### src/rtl/tff_pkg.sv
// Shared definitions for the T flip-flop counter bank.
package tff_pkg;

  // Run-time operating modes of the counter bank.
  typedef enum logic [1:0] {
    MODE_TOGGLE = 2'b00,
    MODE_UP     = 2'b01,
    MODE_DOWN   = 2'b10,
    MODE_LOAD   = 2'b11
  } mode_e;

  localparam int unsigned MAX_WIDTH = 32;

  // Largest legal modulus for a given register width.
  function automatic longint unsigned full_modulus(input int unsigned width);
    return 64'd1 << width;
  endfunction

endpackage

### src/rtl/tff_counter_param_if.sv
// Control/status bundle for tff_counter_param: the master drives the
// command side, the counter (slave) returns state, terminal count and wrap.
interface tff_counter_param_if
  import tff_pkg::*;
#(
  parameter int unsigned WIDTH = 4
) ();

  logic             en;
  mode_e            mode;
  logic [WIDTH-1:0] t_in;
  logic [WIDTH-1:0] d;
  logic [WIDTH-1:0] q;
  logic             tc;
  logic             wrap;

  modport master (
    output en, mode, t_in, d,
    input  q, tc, wrap
  );

  modport slave (
    input  en, mode, t_in, d,
    output q, tc, wrap
  );

endinterface

### src/rtl/tff_cell.sv
// Single T flip-flop with synchronous active-high reset.
module tff_cell (
  input  logic clk,
  input  logic reset_sync,
  input  logic t,
  output logic q
);

  logic q_q;
  logic q_d;

  // Toggle when t is high, otherwise hold.
  always_comb begin
    q_d = q_q ^ t;
  end

  // State register; reset wins over toggle.
  always_ff @(posedge clk) begin
    if (reset_sync) begin
      q_q <= 1'b0;
    end else begin
      q_q <= q_d;
    end
  end

  assign q = q_q;

endmodule

### src/rtl/tff_counter_param.sv
// WIDTH-bit toggle/up/down/load register built from T flip-flop cells.
// The next value is chosen by a mode mux and applied only through the
// per-bit T inputs (T = q ^ q_next); wrap is a registered one-cycle pulse.
module tff_counter_param
  import tff_pkg::*;
#(
  parameter int unsigned     WIDTH   = 4,
  parameter longint unsigned MODULUS = 64'd1 << WIDTH
) (
  input  logic                clk,
  input  logic                reset_sync,
  tff_counter_param_if.slave  bus
);

  if ((WIDTH < 1) || (WIDTH > MAX_WIDTH)) begin : g_bad_width
    $error("tff_counter_param: WIDTH must be 1..%0d", MAX_WIDTH);
  end
  if ((MODULUS < 2) || (MODULUS > full_modulus(WIDTH))) begin : g_bad_modulus
    $error("tff_counter_param: MODULUS must be 2..2**WIDTH");
  end

  // Terminal value of the count sequence (MODULUS-1) at register width.
  localparam logic [WIDTH-1:0] MAX_Q = WIDTH'(MODULUS - 64'd1);

  logic [WIDTH-1:0] q_q;
  logic [WIDTH-1:0] q_d;
  logic [WIDTH-1:0] t;
  logic             wrap_q;
  logic             wrap_d;

  // Next-state mux; an unknown mode falls to the default arm and holds.
  always_comb begin
    q_d    = q_q;
    wrap_d = 1'b0;
    if (bus.en) begin
      case (bus.mode)
        MODE_TOGGLE: q_d = q_q ^ bus.t_in;
        MODE_UP: begin
          if (q_q >= MAX_Q) begin
            q_d    = '0;
            wrap_d = 1'b1;
          end else begin
            q_d = q_q + WIDTH'(1);
          end
        end
        MODE_DOWN: begin
          if ((q_q == '0) || (q_q > MAX_Q)) begin
            q_d    = MAX_Q;
            wrap_d = 1'b1;
          end else begin
            q_d = q_q - WIDTH'(1);
          end
        end
        MODE_LOAD: q_d = bus.d;
        default: begin
          q_d    = q_q;
          wrap_d = 1'b0;
        end
      endcase
    end
  end

  // Per-bit toggle enables: only bits that must change get T=1.
  always_comb begin
    t = q_q ^ q_d;
  end

  for (genvar i = 0; i < WIDTH; i++) begin : g_cell
    tff_cell u_cell (
      .clk        (clk),
      .reset_sync (reset_sync),
      .t          (t[i]),
      .q          (q_q[i])
    );
  end

  // Wrap pulse register; reset clears it even on a wrapping edge.
  always_ff @(posedge clk) begin
    if (reset_sync) begin
      wrap_q <= 1'b0;
    end else begin
      wrap_q <= wrap_d;
    end
  end

  // Combinational terminal count and output drive.
  always_comb begin
    bus.tc   = bus.en & (((bus.mode == MODE_UP)   & (q_q >= MAX_Q)) |
                         ((bus.mode == MODE_DOWN) & (q_q == '0)));
    bus.q    = q_q;
    bus.wrap = wrap_q;
  end

  mode_known_a: assert property (@(posedge clk) disable iff (reset_sync)
    bus.en |-> !$isunknown(bus.mode))
    else $warning("tff_counter_param: mode is X/Z while enabled, holding q");

endmodule

### src/flat_wrapper.sv
// flat-port wrapper written by rule: the top's interface ports become plain ports
module tff_counter_param_flat import tff_pkg::*;
#(
  parameter int unsigned     WIDTH   = 4,
  parameter longint unsigned MODULUS = 64'd1 << WIDTH
)
  (clk, reset_sync, bus_en, bus_mode, bus_t_in, bus_d, bus_q, bus_tc, bus_wrap);
  tff_counter_param_if #(.WIDTH(WIDTH)) bus_i ();
  input  logic clk;
  input  logic reset_sync;
  input wire logic [$bits(bus_i.en)-1:0] bus_en;
  input wire logic [$bits(bus_i.mode)-1:0] bus_mode;
  input wire logic [$bits(bus_i.t_in)-1:0] bus_t_in;
  input wire logic [$bits(bus_i.d)-1:0] bus_d;
  output wire logic [$bits(bus_i.q)-1:0] bus_q;
  output wire logic [$bits(bus_i.tc)-1:0] bus_tc;
  output wire logic [$bits(bus_i.wrap)-1:0] bus_wrap;
  assign bus_i.en = bus_en;
  assign bus_i.mode = bus_mode;
  assign bus_i.t_in = bus_t_in;
  assign bus_i.d = bus_d;
  assign bus_q = bus_i.q;
  assign bus_tc = bus_i.tc;
  assign bus_wrap = bus_i.wrap;
  tff_counter_param #(.WIDTH(WIDTH), .MODULUS(MODULUS)) u_core (.clk(clk), .reset_sync(reset_sync), .bus(bus_i));
endmodule
### config.mk
export PLATFORM = asap7
export DESIGN_NAME = tff_counter_param_flat
export DESIGN_NICKNAME = d
export VERILOG_FILES = /design/src/rtl/tff_pkg.sv /design/src/rtl/tff_counter_param_if.sv /design/src/rtl/tff_cell.sv /design/src/rtl/tff_counter_param.sv /design/src/flat_wrapper.sv
export SDC_FILE = /design/constraint.sdc
export NUM_CORES = 1
export LEC_CHECK = 0
export BUFFER_PORTS_ARGS = -buffer_cell BUFx2_ASAP7_75t_R
export CAP_MARGIN = 30
export CORE_AREA = 1 1 5.1 5.3
export CORNER = TC
export DETAILED_ROUTE_END_ITERATION = 16
export DIE_AREA = 0 0 6.1 6.3
export GPL_TIMING_DRIVEN = 1
export PLACE_DENSITY = 0.78
export REMOVE_ABC_BUFFERS = 1
export SLEW_MARGIN = 5
export SYNTH_ARGS = -nofsm -noshare
export SYNTH_HDL_FRONTEND = slang
export SYNTH_SLANG_ARGS = --single-unit
### constraint.sdc
# times in ps, capacitances in fF
create_clock -name clk -period 300 [get_ports clk]
set_input_delay 60 -clock clk [delete_from_list [all_inputs] [get_ports clk]]
set_output_delay 60 -clock clk [all_outputs]
set_load 1 [all_outputs]
# Word level (Yosys, flattened, before mapping)
# Index checks and enable logic that the tools add are counted.
# classes
muxes	7
reduce_logical	3
n_eq_ne	3
add_sub_neg	2
n_lt_le_gt_ge	1
bitwise_logic	11
# ops
operator	n
one-hot mux 4 bit (4 select lines)	1
two-way mux 4 bit	3
XOR 4 bit	2
adder 4 x 1 -> 4 bit, second input constant	1
== test 2 bit, second input constant	2
>= comparator 4 bit, second input constant	1
logical NOT 4 bit	1
subtractor 4 x 1 -> 4 bit, second input constant	1
XOR 1 bit	4
bitwise AND 1 bit	3
== test 2 x 1 -> 1 bit, second input constant	1
logical NOT 2 bit	1
two-way mux 1 bit	2
one-hot mux 1 bit (2 select lines)	1
OR reduction 2 bit	1
NOT 1 bit	1
OR 1 bit	1
# totals
reg_bits	5

# Logic depth before layout (Yosys ltp)
# Gate-level depths: netlist (run 1).
# logic_depth
word_depth	6
depth_mapped	5
depth_no_buf	4

# Modules after synthesis
# From an unflattened synthesis (run 1), not the netlist that was laid out.
# unflattened
hier_cells	66
hier_area_um2	7.800
# by_module_without_submodules
module	n_inst	cells_per_inst	area_each_um2
tff_counter_param	1	50	5.176
tff_cell	4	4	0.656

# Least setup slack after synthesis (run 1)
# OpenSTA, ideal clock, no wires.
# synth_path
kind	reg2out
from	reg u_core.g_cell[0].u_cell.q_q
to	out bus_tc
arrival_ps	165.1
stages_incl_launch_ff	4
setup_slack_ps	74.9
cell_sequence	DFFHQNx1 -> AND3x1 -> AND4x1 -> OA21x2
# synth_via
elab_chain_len	4
elab_cells_between_ends	6
cone_classes	order compare (1); bitwise (4); reduce/logical (1)
# synth_rtl
element	line_no	text
start, declared	tff_cell.sv:9	logic q_q;
start signal, assigned	tff_cell.sv:22	q_q <= q_d;
>= comparator 4 bit or logical NOT 4 bit (tied branches)	tff_counter_param.sv:88, tff_counter_param.sv:89	
bitwise AND 1 bit (on tied branches)	tff_counter_param.sv:88, tff_counter_param.sv:89	
OR 1 bit (*)	tff_counter_param.sv:88	bus.tc = bus.en & (((bus.mode == MODE_UP) & (q_q >= MAX_Q)) |
bitwise AND 1 bit (*)	tff_counter_param.sv:88	
end, declared	flat_wrapper.sv:16	output wire logic [$bits(bus_i.tc)-1:0] bus_tc;
# Every way passes the cells marked *; elsewhere a longest branch is shown, timed or not.

# Worst setup path in the final report (run 1)
# layout_path
from	reg u_core.g_cell[2].u_cell.q_q
to	out bus_tc
# layout_via
elab_chain_len	4
elab_cells_between_ends	6
cone_classes	order compare (1); bitwise (4); reduce/logical (1)
# layout_rtl
element	line_no
start, declared	tff_cell.sv:9
start signal, assigned	tff_cell.sv:22
>= comparator 4 bit or logical NOT 4 bit (tied branches)	tff_counter_param.sv:88, tff_counter_param.sv:89
bitwise AND 1 bit (on tied branches)	tff_counter_param.sv:88, tff_counter_param.sv:89
OR 1 bit (*)	tff_counter_param.sv:88
bitwise AND 1 bit (*)	tff_counter_param.sv:88
# Marks and branches as above.

==> results of run 1 <==
==> synthesized netlist by cell type <==
| library cell | count | share of area |
|---|---|---|
| AND2x2_ASAP7_75t_R | 3 | 0.037 |
| AND3x1_ASAP7_75t_R | 3 | 0.037 |
| INVx2_ASAP7_75t_R | 1 | 0.0082 |
| DFFHQNx1_ASAP7_75t_R | 5 | 0.20 |
| AOI211x1_ASAP7_75t_R | 1 | 0.025 |
| AO32x1_ASAP7_75t_R | 1 | 0.016 |
| OA211x2_ASAP7_75t_R | 6 | 0.098 |
| AO221x1_ASAP7_75t_R | 4 | 0.082 |
| XNOR2x2_ASAP7_75t_R | 4 | 0.090 |
| NAND2x1_ASAP7_75t_R | 1 | 0.012 |
| NOR2x1_ASAP7_75t_R | 3 | 0.037 |
| INVx1_ASAP7_75t_R | 10 | 0.061 |
| AND5x1_ASAP7_75t_R | 1 | 0.016 |
| AND4x1_ASAP7_75t_R | 1 | 0.014 |
| XNOR2x1_ASAP7_75t_R | 1 | 0.025 |
| OR3x1_ASAP7_75t_R | 3 | 0.037 |
| OR2x2_ASAP7_75t_R | 1 | 0.012 |
| BUFx4f_ASAP7_75t_R | 1 | 0.016 |
| OAI21x1_ASAP7_75t_R | 1 | 0.016 |
| BUFx3_ASAP7_75t_R | 1 | 0.012 |
| AOI21x1_ASAP7_75t_R | 1 | 0.016 |
| AO21x1_ASAP7_75t_R | 2 | 0.025 |
| OA21x2_ASAP7_75t_R | 1 | 0.014 |
| XOR2x1_ASAP7_75t_R | 1 | 0.025 |
| BUFx6f_ASAP7_75t_R | 1 | 0.020 |
| BUFx2_ASAP7_75t_R | 4 | 0.041 |
==> layout make-up <==
cell class              instances  area, um^2  share of cell area
repair buffers                 19        1.40               0.155
inverters                      11       0.496              0.0548
multi-input cells              39        4.52               0.499
flip-flops and latches          5        1.47               0.163
well taps                      30       0.875              0.0966
clock buffers                   4       0.292              0.0322
==> where the power goes <==
part	switching [mW]	internal [mW]
Clock	0.00878	0.0133
Combinational	0.0105	0.0145
Sequential	0.00248	0.0219
==> critical path, delay by kind of cell (launching register included) <==
kind | cells | cell delay [ps]
AO/OA/AOI/OAI | 1 | 23
buffers and inverters | 1 | 18
flip-flops | 1 | 74
AND/OR/NAND/NOR | 2 | 73
==> state kept, by name, summed over array words and instances (netlist names) <==
signal / cells
u_core.bus.wrap: 1
u_core.g_cell.u_cell.q: 4
==> stage by stage <==
| stage | worst slack, ps | std cells |
|---|---|---|
| finish | 14.1 | 108 |
| global route | 6.08 | 108 |
| CTS | 6.86 | 108 |
| detailed placement | 45.0 | 104 |
| global placement | 47.0 | 104 |
| floorplan | 68.2 | 55 |
==> logic make-up after synthesis <==
family	count (synthesis)
compound gates	17
simple gates	16
xor+xnor	6
buf+inv	18
flops	5
==> how the worst max path moves through the flow <==
stage	startpoint	end	slack (ps)	depth (start not counted)
2_1_floorplan	u_core.g_cell[1].u_cell.q$_SDFF_PP0_	bus_tc	68	3
3_3_place_gp	bus_mode[1]	bus_tc	47	5
3_5_place_dp	bus_mode[1]	bus_tc	45	5
4_1_cts	u_core.g_cell[0].u_cell.q$_SDFF_PP0_	bus_tc	7	4
5_1_grt	u_core.g_cell[2].u_cell.q$_SDFF_PP0_	bus_tc	6	4
6_report	u_core.g_cell[2].u_cell.q$_SDFF_PP0_	bus_tc	14	4
==> timing repair <==
item | CTS | global route
endpoints found under the setup margin | 0 | 1
gates resized for setup | 0 | 1
endpoints found under the hold margin | 0 | 0
hold buffers | 0 | 0
==> routing by layer <==
metal	part of all wire	GRT usage
M3	0.50	0.107
M6	0	0
M2	0.30	0.0809
M7	0	0
M5	0.043	0.0261
M4	0.14	0.0470
==> results list, run 1 <==
* Hold Path Depth: 3
- Wire length of the first global-routing pass: about 250 um
* Warnings, synthesis: 1
* Sequential fraction of the synthesis area: 0.205
* Number of global-route vias before repair: roughly 630
- Dividing total power by cell area gives a power density of 7890 mW/mm^2.
- For the worst flop-to-flop path, the logic depth is 4.
- The first detailed-routing pass ran for 2 iterations.
- For this design, the slowest cell found on the critical path is DFFHQNx1_ASAP7_75t_R.
- Final Hold Vio Count: 0
- The worst hold path belongs to the class in -> reg.
* TritonCTS clock tree: built
- Beginning of the worst hold path: reset_sync
- Total negative setup slack: 0 ps
- Destination of the worst register-to-register timing path: u_core.g_cell[3].u_cell.q$_SDFF_PP0_
- Clock skew on the completed layout was measured at 2.07 ps.
- H-tree level count: 1
- The mapped netlist covers about 7.1 um^2.
- After filler insertion, the fill cell instance count of the layout stands at 109.
- CORE AREA: 16.4 um^2
* I/O pin count: 19
* Most common cell after layout, fill and taps aside: BUFx2_ASAP7_75t_R
- Setup slack, reg-to-reg: around 77 ps
- Clock-pin slew was measured on the worst setup and hold paths at approximately 13 ps.
* Sum of internal, switching and leakage power: just over 70 uW
- In the detailed route, the total length drawn on M3 is 71 um.
- With fillers left out, the area of the finished cells amounts to 9.05 um^2.
- Maximum clock path buffer count: 2
- Startpoint types: flip-flop
- Full die area: 38.4 um^2
- After clock tree synthesis, the setup repair step added 0 buffers.
* Unrepaired setup endpoints after global routing: no
- Length of routed wiring on M2: ~43 um
- Most used cells in the layout excluding fill and tap cells: BUFx2_ASAP7_75t_R, INVx1_ASAP7_75t_R, OA211x2_ASAP7_75t_R
- The die is approximately 6 um wide.
* DRC violation count after routing: 0
- The number of antenna diodes in the final layout is 0.
- Routability-driven placement finished with a final weighted congestion of 0.485.
* Final worst path period share: 0.953
- Required arrival time at the worst endpoint: 240 ps
- Adder-cell share of the synthesized area: 0
* Fmax: 3500 MHz
- Arrival @ worst endpoint: 226 ps
- Grt ovf: 0
- Post-synthesis share of cell area spent on and, or, nand and nor gates: 0.203
- The worst setup path is of the reg -> out kind.
- Vias after detailed routing: a little under 600
- The complex-gate fraction of the synthesized area is 0.293.
- Yosys reg bits: 5
* Post-layout minimum cycle time: around 290 ps
- Clock Latency Late Sink: 37 ps
- Relative slew margins: 0.808
- Averaged over all synthesized cells, the footprint is 0.115 um^2.
* Starting density of the core: 0.434
- After detailed routing, the number of vias per cell comes to 5.50.
- Capture endpoint of the worst hold path: u_core.g_cell[1].u_cell.q$_SDFF_PP0_
* Proportion of layout cells with a drive suffix above 1: 0.513
* Static leakage: 6.92 nW
* Final ANT Viol Nets: 0
- Worst hold slack after final layout: a little over 50 ps
- Slew at the pin with the worst max-slew slack: 61.5 ps
- Worst reg2reg path startpoint: u_core.g_cell[2].u_cell.q$_SDFF_PP0_
- The critical path goes through AND3x1, AND4x1, OA21x2, BUFx2.
* Worst vdd rail ir drop: 1.51 mV
- Count of standard-cell rows: 15
- Once layout is complete, the utilization of the core stands at 0.552.
* Number of distinct library cell variants in the gate-level netlist after synthesis: 26
- The worst setup path is captured at an output port.
- Setup violations remaining at the end of the flow were counted as 0.
* Maximum fanout count along the critical path: 6
- IO buf count: 18
* M4 routed wirelength: 20 um
* Cell at the root of the clock tree: BUFx2_ASAP7_75t_R
- Synthesis produced 62 cells.
- Final routed wire length divided by cell count: 1.31 um
- Largest net degree at the start of global routing: 10
- Status: finished, final reports clean
- Across the run, the number of max-cap violations was 0.
- At the end of the flow, the number of nets in the layout was 92.
- Synthesis-to-finish area growth: 27.3%
* Placed cell areas: 8.75 um^2
- Clock buffer count from CTS: 3
* Height of the chip: between 6 and 7 um
- The number of pins exceeding their max-slew limit in the final report came to 0.
- For this run, the total global-route usage over all layers was measured as 0.0529.
* Combinational family with the most area after synthesis: compound AO/OA/AOI/OAI gates
- Xor/xnor cell area share of the yosys netlist: 0.139
- For this run, the slowest stage of the critical path takes 74 ps.
- Count of clock tree sinks: 5
- In this run, the number of DRC markers left after iteration 0 of detailed routing was 14.
- The HPWL after detailed placement is 118 um.
* Detailed-route wire length: 141 um
(Power assumes the default switching activity.)
==> run 2: changes to the inputs <==
--- a/config.mk
+++ b/config.mk
@@ -6,13 +6,13 @@
 export NUM_CORES = 1
 export LEC_CHECK = 0
 export BUFFER_PORTS_ARGS = -buffer_cell BUFx2_ASAP7_75t_R
-export CAP_MARGIN = 30
+export CAP_MARGIN = 20
 export CORE_AREA = 1 1 5.1 5.3
 export CORNER = TC
 export DETAILED_ROUTE_END_ITERATION = 16
 export DIE_AREA = 0 0 6.1 6.3
-export GPL_TIMING_DRIVEN = 1
-export PLACE_DENSITY = 0.78
+export GPL_TIMING_DRIVEN = 0
+export PLACE_DENSITY = 0.74
 export REMOVE_ABC_BUFFERS = 1
 export SLEW_MARGIN = 5
 export SYNTH_ARGS = -nofsm -noshare
==> run 2 against run 1 <==
  * Sequential power rose by 3%
  * Non-clock buffer count fell by 1
  * Critical endpoint unchanged
  * Sequential cell count did not move
  * Critical path type unchanged
  * Setup slack got worse by 5.4 ps
  * Register-to-register slack got worse by 8 ps
==> results list, run 2 (synthesis gave the netlist of run 1 again) <==
- Once detailed placement completed, the half-perimeter wirelength came to 113 um.
- Number of global-route vias before repair: 619
- Max reg flops: 4
- Most common cell after layout, fill and taps aside: BUFx2_ASAP7_75t_R
- In this run the standard cell core region covers 16.4 um^2.
* Final Non-Filler Cells: about 110
- Full die area: 38.4 um^2
- Clock Latency Late Sink: approximately 36 ps
* Slew at the pin with the worst max-slew slack: 66.7 ps
- Summed over all layers, the routed wires come to 134 um.
- Worst hold path type: in -> reg
- For flop-to-flop paths, the worst setup slack is 69 ps.
* Category of the critical setup timing path: reg -> out
- Cell at the root of the clock tree: BUFx2_ASAP7_75t_R
* Final Wtd Congestion: 0.458
* Vias after detailed routing: approximately 570
- Of all nets on the critical path, the largest fanout is 6.
* Most used cells in the layout excluding fill and tap cells: BUFx2_ASAP7_75t_R, INVx1_ASAP7_75t_R, OA211x2_ASAP7_75t_R
- From synthesis to final layout, the design area changed by 26.0%.
- Width of the die: 6.10 um
* Count of clock tree sinks: 5
- Startpoint types: flip-flop
* Largest net degree at the start of global routing: 10
- TritonCTS built the clock tree.
- Placed insts: 103
* Count of standard-cell rows: 15
* Worst vdd rail ir drop: 2.03 mV
- Placed cell areas: between 8 and 9 um^2
- Arrival @ worst endpoint: roughly 230 ps
- IO buf count: 18
* Final Hold Vio Count: 0
* Post-route clock skew: roughly 1.4 ps
* Via/cell ratio: ~5.3
- Post-route cell area: 8.97 um^2
- Final routed wire length divided by cell count: 1.25 um
* Post CTS Setup Buffer Count: 0
- Counting the buffers created by CTS gives 3.
* I/O pin count: 19
- The number of pins exceeding their max-slew limit in the final report was 0.
- Once layout is complete, the utilization of the core stands at 0.547.
- H-tree level count: 1
- 1st-pass router iterations: 2
* DRC violation count after routing: 0
- Power per unit of standard cell area: a little under 8000 mW/mm^2
- Static timing analysis puts the maximum clock frequency at 3430 MHz.
* Post-layout nets: 91
- Total area of sequential cells: 1.47 um^2
* Final setup violation count: 0
* Aggregate global-route resource usage: 0.0491
- Capturing element type of the critical path: output port
- Final ANT Viol Nets: 0
- The flow ran to the end, and the final reports show no timing, DRC or antenna violations.
- First DRT Iteration DRCs: 9
- Clock slew at the register clock pins of the worst setup and hold paths: 13 ps
- The die is around 6.3 um tall.
* Relative slew margins: 0.792
- Of the available clock period, the critical path in the final layout requires 0.971.
* Starting density of the core: 0.434
* Static leakage: 6.76 nW
- For the final routed database, the setup TNS stands at 0 ps.
- Required arrival time at the worst endpoint: approximately 240 ps
- The tightest hold path in the finished design has a slack of 50.5 ps.
* Area used by multi-input combinational logic: 4.52 um^2
- Antenna diodes: 0
- Layout fillers: 98
* Wire length of the first global-routing pass: 229 um
- Proportion of layout cells with a drive suffix above 1: 0.506
- Grt ovf: 0
* Post-layout minimum cycle time: 291 ps
- Setup repair after global routing left no endpoint under its margin.
* Max-cap viol count: 0
* Maximum clock path buffer count: 2
## run 2: cell count changes in the layout (fill, tap and decap cells not counted), sizes merged
cell,change
BUF,-1
## run 2: critical path: stages, from the launching register on
cell                  delay (ps)
DFFHQNx1_ASAP7_75t_R          77
AND3x1_ASAP7_75t_R            43
AND4x1_ASAP7_75t_R            32
OA21x2_ASAP7_75t_R            23
BUFx2_ASAP7_75t_R             19
## run 2: metal layers
metal | share of wire | GRT usage | vias to the layer above | wire length, um
M7 | 0 | 0 | - | 0
M5 | 0.10 | 0.0468 | 0 | 14
M1 | - | - | 240 | -
M3 | 0.49 | 0.0911 | 30 | 65
M2 | 0.32 | 0.0831 | 284 | 43
M6 | 0 | 0 | 0 | 0
M4 | 0.082 | 0.0218 | 15 | 11
## run 2: stage by stage
| step | setup slack, ps | power (mW) |
|---|---|---|
| floorplan | 68.2 | 0.0417 |
| global placement | 43.4 | 0.0488 |
| detailed placement | 41.8 | 0.0491 |
| CTS | 3.87 | 0.0707 |
| global route | 0.389 | 0.0735 |
| finish | 8.68 | 0.0705 |
## run 2: area by class of cell
type	count	share of cell area
Multi-Input combinational cell	39	0.504
Sequential cell	5	0.164
Timing Repair Buffer	18	0.146
Tap cell	30	0.0976
Inverter	11	0.0553
Clock buffer	4	0.0325
## run 2: worst paths after layout
check,startpoint,end,cells after the start
worst min register to register,u_core.g_cell[1].u_cell.q$_SDFF_PP0_,u_core.g_cell[1].u_cell.q$_SDFF_PP0_,2
worst max-delay path,u_core.g_cell[0].u_cell.q$_SDFF_PP0_,bus_tc,4
worst max register to register,u_core.g_cell[0].u_cell.q$_SDFF_PP0_,u_core.g_cell[3].u_cell.q$_SDFF_PP0_,4
worst min-delay path,reset_sync,u_core.g_cell[1].u_cell.q$_SDFF_PP0_,3
## run 2: power by group
part	leakage, nW	switching, mW	internal (mW)	total, mW
sequential	1.18	0.00323	0.0219	0.0252
clock	0.273	0.00847	0.0133	0.0218
combinational	5.31	0.00952	0.0140	0.0235
total	6.76	0.0212	0.0493	0.0705
## run 2: timing repair
| item | in CTS | in global routing |
|---|---|---|
| hold buffers | 0 | 0 |
| endpoints found under the setup margin | 0 | 1 |
| resized for setup | 0 | 1 |
==> run 3: changes to the inputs <==
--- a/config.mk
+++ b/config.mk
@@ -13,7 +13,7 @@
 export DIE_AREA = 0 0 6.1 6.3
 export GPL_TIMING_DRIVEN = 0
 export PLACE_DENSITY = 0.74
-export REMOVE_ABC_BUFFERS = 1
+export SETUP_SLACK_MARGIN = 15.0
 export SLEW_MARGIN = 5
 export SYNTH_ARGS = -nofsm -noshare
 export SYNTH_HDL_FRONTEND = slang
==> constraint.sdc (replaced) <==
# times in ps, capacitances in fF
create_clock -name clk -period 370 [get_ports clk]
set_input_delay 74 -clock clk [delete_from_list [all_inputs] [get_ports clk]]
set_output_delay 74 -clock clk [all_outputs]
set_load 1 [all_outputs]
==> run 3 against run 2 <==
  * Setup slack improved by 55 ps
  * Clock-buffer cell count did not move
  * Largest cell class unchanged
  * Clock power fell by 20%
  * Via count rose by 3.2%
  * Clock skew rose by 0.70 ps
  * Power fell by 16%
  * Largest power group is now combinational cells
  * Utilization rose by 2.9 points
  * Sequential cell count did not move
  * Sequential share of layout area fell by 0.99 points
  * Combinational power fell by 7%
  * Wire length fell by 3.7%
==> results list, run 3 (synthesis gave the netlist of run 1 again) <==
- In the routed design, unresolved DRC markers number 0.
- Cell at the root of the clock tree: BUFx2_ASAP7_75t_R
* Pins Over Slew Limit: 0
- Clock slew at the register clock pins of the worst setup and hold paths: ~12 ps
- Via/cell ratio: ~5.2
- Fmax: 3260 MHz
- The routed layout has 587 vias.
- IO buf count: 16
- Detail Placement HPWL: 108 um
- Hold Path Depth: 3
- Total area of sequential cells: 1.46 um^2
* I/O pin count: 19
* Full die area: 38.4 um^2
* Final routed wire length divided by cell count: ~1.2 um
* Clock buffer count from CTS: 3
- Counting the fill cells in the layout gives 108.
- Grt ovf: 0
* Detailed-route wire length: 129 um
- Beginning of the worst hold path: reset_sync
- On the final layout, the worst clock skew is roughly 2 ps.
* Total negative setup slack: 0 ps
- TritonCTS built the clock tree.
* Destination of the worst register-to-register timing path: u_core.g_cell[3].u_cell.q$_SDFF_PP0_
- The congestion estimate from routability-driven global placement came to 0.464.
- The smallest clock period supported by the final layout is computed as a little over 300 ps.
- Power per unit of standard cell area: 6240 mW/mm^2
* CORE AREA: 16.4 um^2
- Arrival @ worst endpoint: 233 ps
- Relative slew margins: 0.783
* Most used cells in the layout excluding fill and tap cells: BUFx2_ASAP7_75t_R, INVx1_ASAP7_75t_R, OA211x2_ASAP7_75t_R
- Entering global routing, the biggest net connects 10 pins.
* Number of global-route vias before repair: 564
- For the pin with the worst max-slew slack, the measured transition is 69.5 ps.
- The worst register-to-register path has a setup slack of 141 ps.
- Worst hold path type: in -> reg
- Starting density of the core: 0.434
* Capturing element type of the critical path: output port
* Area used by multi-input combinational logic: 4.52 um^2
- Count of standard-cell rows: 15
- Width of the die: 6.10 um
- The hold violation total from the final report came to 0.
- Setup repair after global routing left no endpoint under its margin.
* Number of instances resized during post-cts repair: 0
- Wire length of the first global-routing pass: 218 um
- Once detail routing completed, the nets flagged for antenna violations numbered 0.
- Aggregate global-route resource usage: 0.0454
- Maximum fanout count along the critical path: 6
- The tool flagged a number of max-cap violations equal to 0.
- Proportion of layout cells with a drive suffix above 1: 0.524
- Status: finished, final reports clean
- Final Non-Filler Cells: 112
- The critical path in this run is classified as reg -> out.
- Maximum clock path buffer count: 2
- First DRT Iteration DRCs: 13
- STA classifies the critical path startpoint as a flip-flop.
* H-tree level count: 1
* Clock Latency Late Sink: 36 ps
* Height of the chip: between 6 and 7 um
* Required arrival time at the worst endpoint: 296 ps
* 1st-pass router iterations: 4
* Placed insts: 108
- Post-Syn Nets: 75
- The number of cells on the worst reg-to-reg path is 4.
* Final worst path period share: 0.829
* Max reg flops: 4
* Capture endpoint of the worst hold path: u_core.g_cell[1].u_cell.q$_SDFF_PP0_
* Worst vdd rail ir drop: 1.86 mV
- Hold repair after CTS inserted 0 buffers.
- Setup violations remaining at the end of the flow were counted as 0.
- The design draws 59.0 uW.
- Worst reg2reg path startpoint: u_core.g_cell[0].u_cell.q$_SDFF_PP0_
- Static leakage: 7.49 nW
* Most common cell after layout, fill and taps aside: BUFx2_ASAP7_75t_R
- The net count of the finished layout is 96.
* Antenna diodes: 0
- Post CTS Setup Buffer Count: 0
- The area growth from synthesis to layout is 32.8%.
- Count of clock tree sinks: 5
## run 3: how the worst max path moves through the flow
stage / cells past startpoint / startpoint / to
final: 4 / u_core.g_cell[0].u_cell.q$_SDFF_PP0_ / bus_tc
after global routing: 4 / u_core.g_cell[0].u_cell.q$_SDFF_PP0_ / bus_tc
after CTS: 4 / u_core.g_cell[0].u_cell.q$_SDFF_PP0_ / bus_tc
after detailed placement: 5 / bus_mode[1] / bus_tc
after global placement: 5 / bus_mode[1] / bus_tc
after floorplan: 4 / bus_mode[1] / bus_tc
## run 3: power breakdown
part	total [mW]	internal [mW]	leakage (nW)	switching (mW)
Sequential	0.0196	0.0177	1.12	0.00191
Combinational	0.0219	0.0131	6.09	0.00876
Clock	0.0175	0.0108	0.273	0.00668
Total	0.0590	0.0416	7.49	0.0173
## run 3: layer usage
layer	wire, um	GRT usage	up-vias
M7	0	0	-
M3	56	0.0773	38
M1	-	-	249
M4	14	0.0241	13
M5	8	0.0294	0
M2	49	0.0954	287
M6	0	0	0
## run 3: cell type report
type                       instances  share of cell area
buffer                             7              0.0679
clock buffer                       4              0.0309
inverter                          11              0.0525
multi-input combinational         39               0.478
sequential                         5               0.154
tap                               30              0.0926
timing repair buffer              16               0.123
## run 3: critical path, stage by stage (launching register included)
cell                  delay [ps]
DFFHQNx1_ASAP7_75t_R          78
AND3x1_ASAP7_75t_R            43
AND4x1_ASAP7_75t_R            33
OA21x2_ASAP7_75t_R            23
BUFx2_ASAP7_75t_R             19
## run 3: per-stage QoR
stage                      util  setup WS [ps]  hold WS (ps)  cell area, um^2
after floorplan               -            120          81.9             7.12
after global placement    0.558           97.6          89.2             9.16
after detailed placement  0.558           96.2          88.9             9.16
after CTS                 0.576           62.2          66.5             9.45
after global routing      0.576           55.3          67.1             9.45
final                     0.576           63.2          66.8             9.45
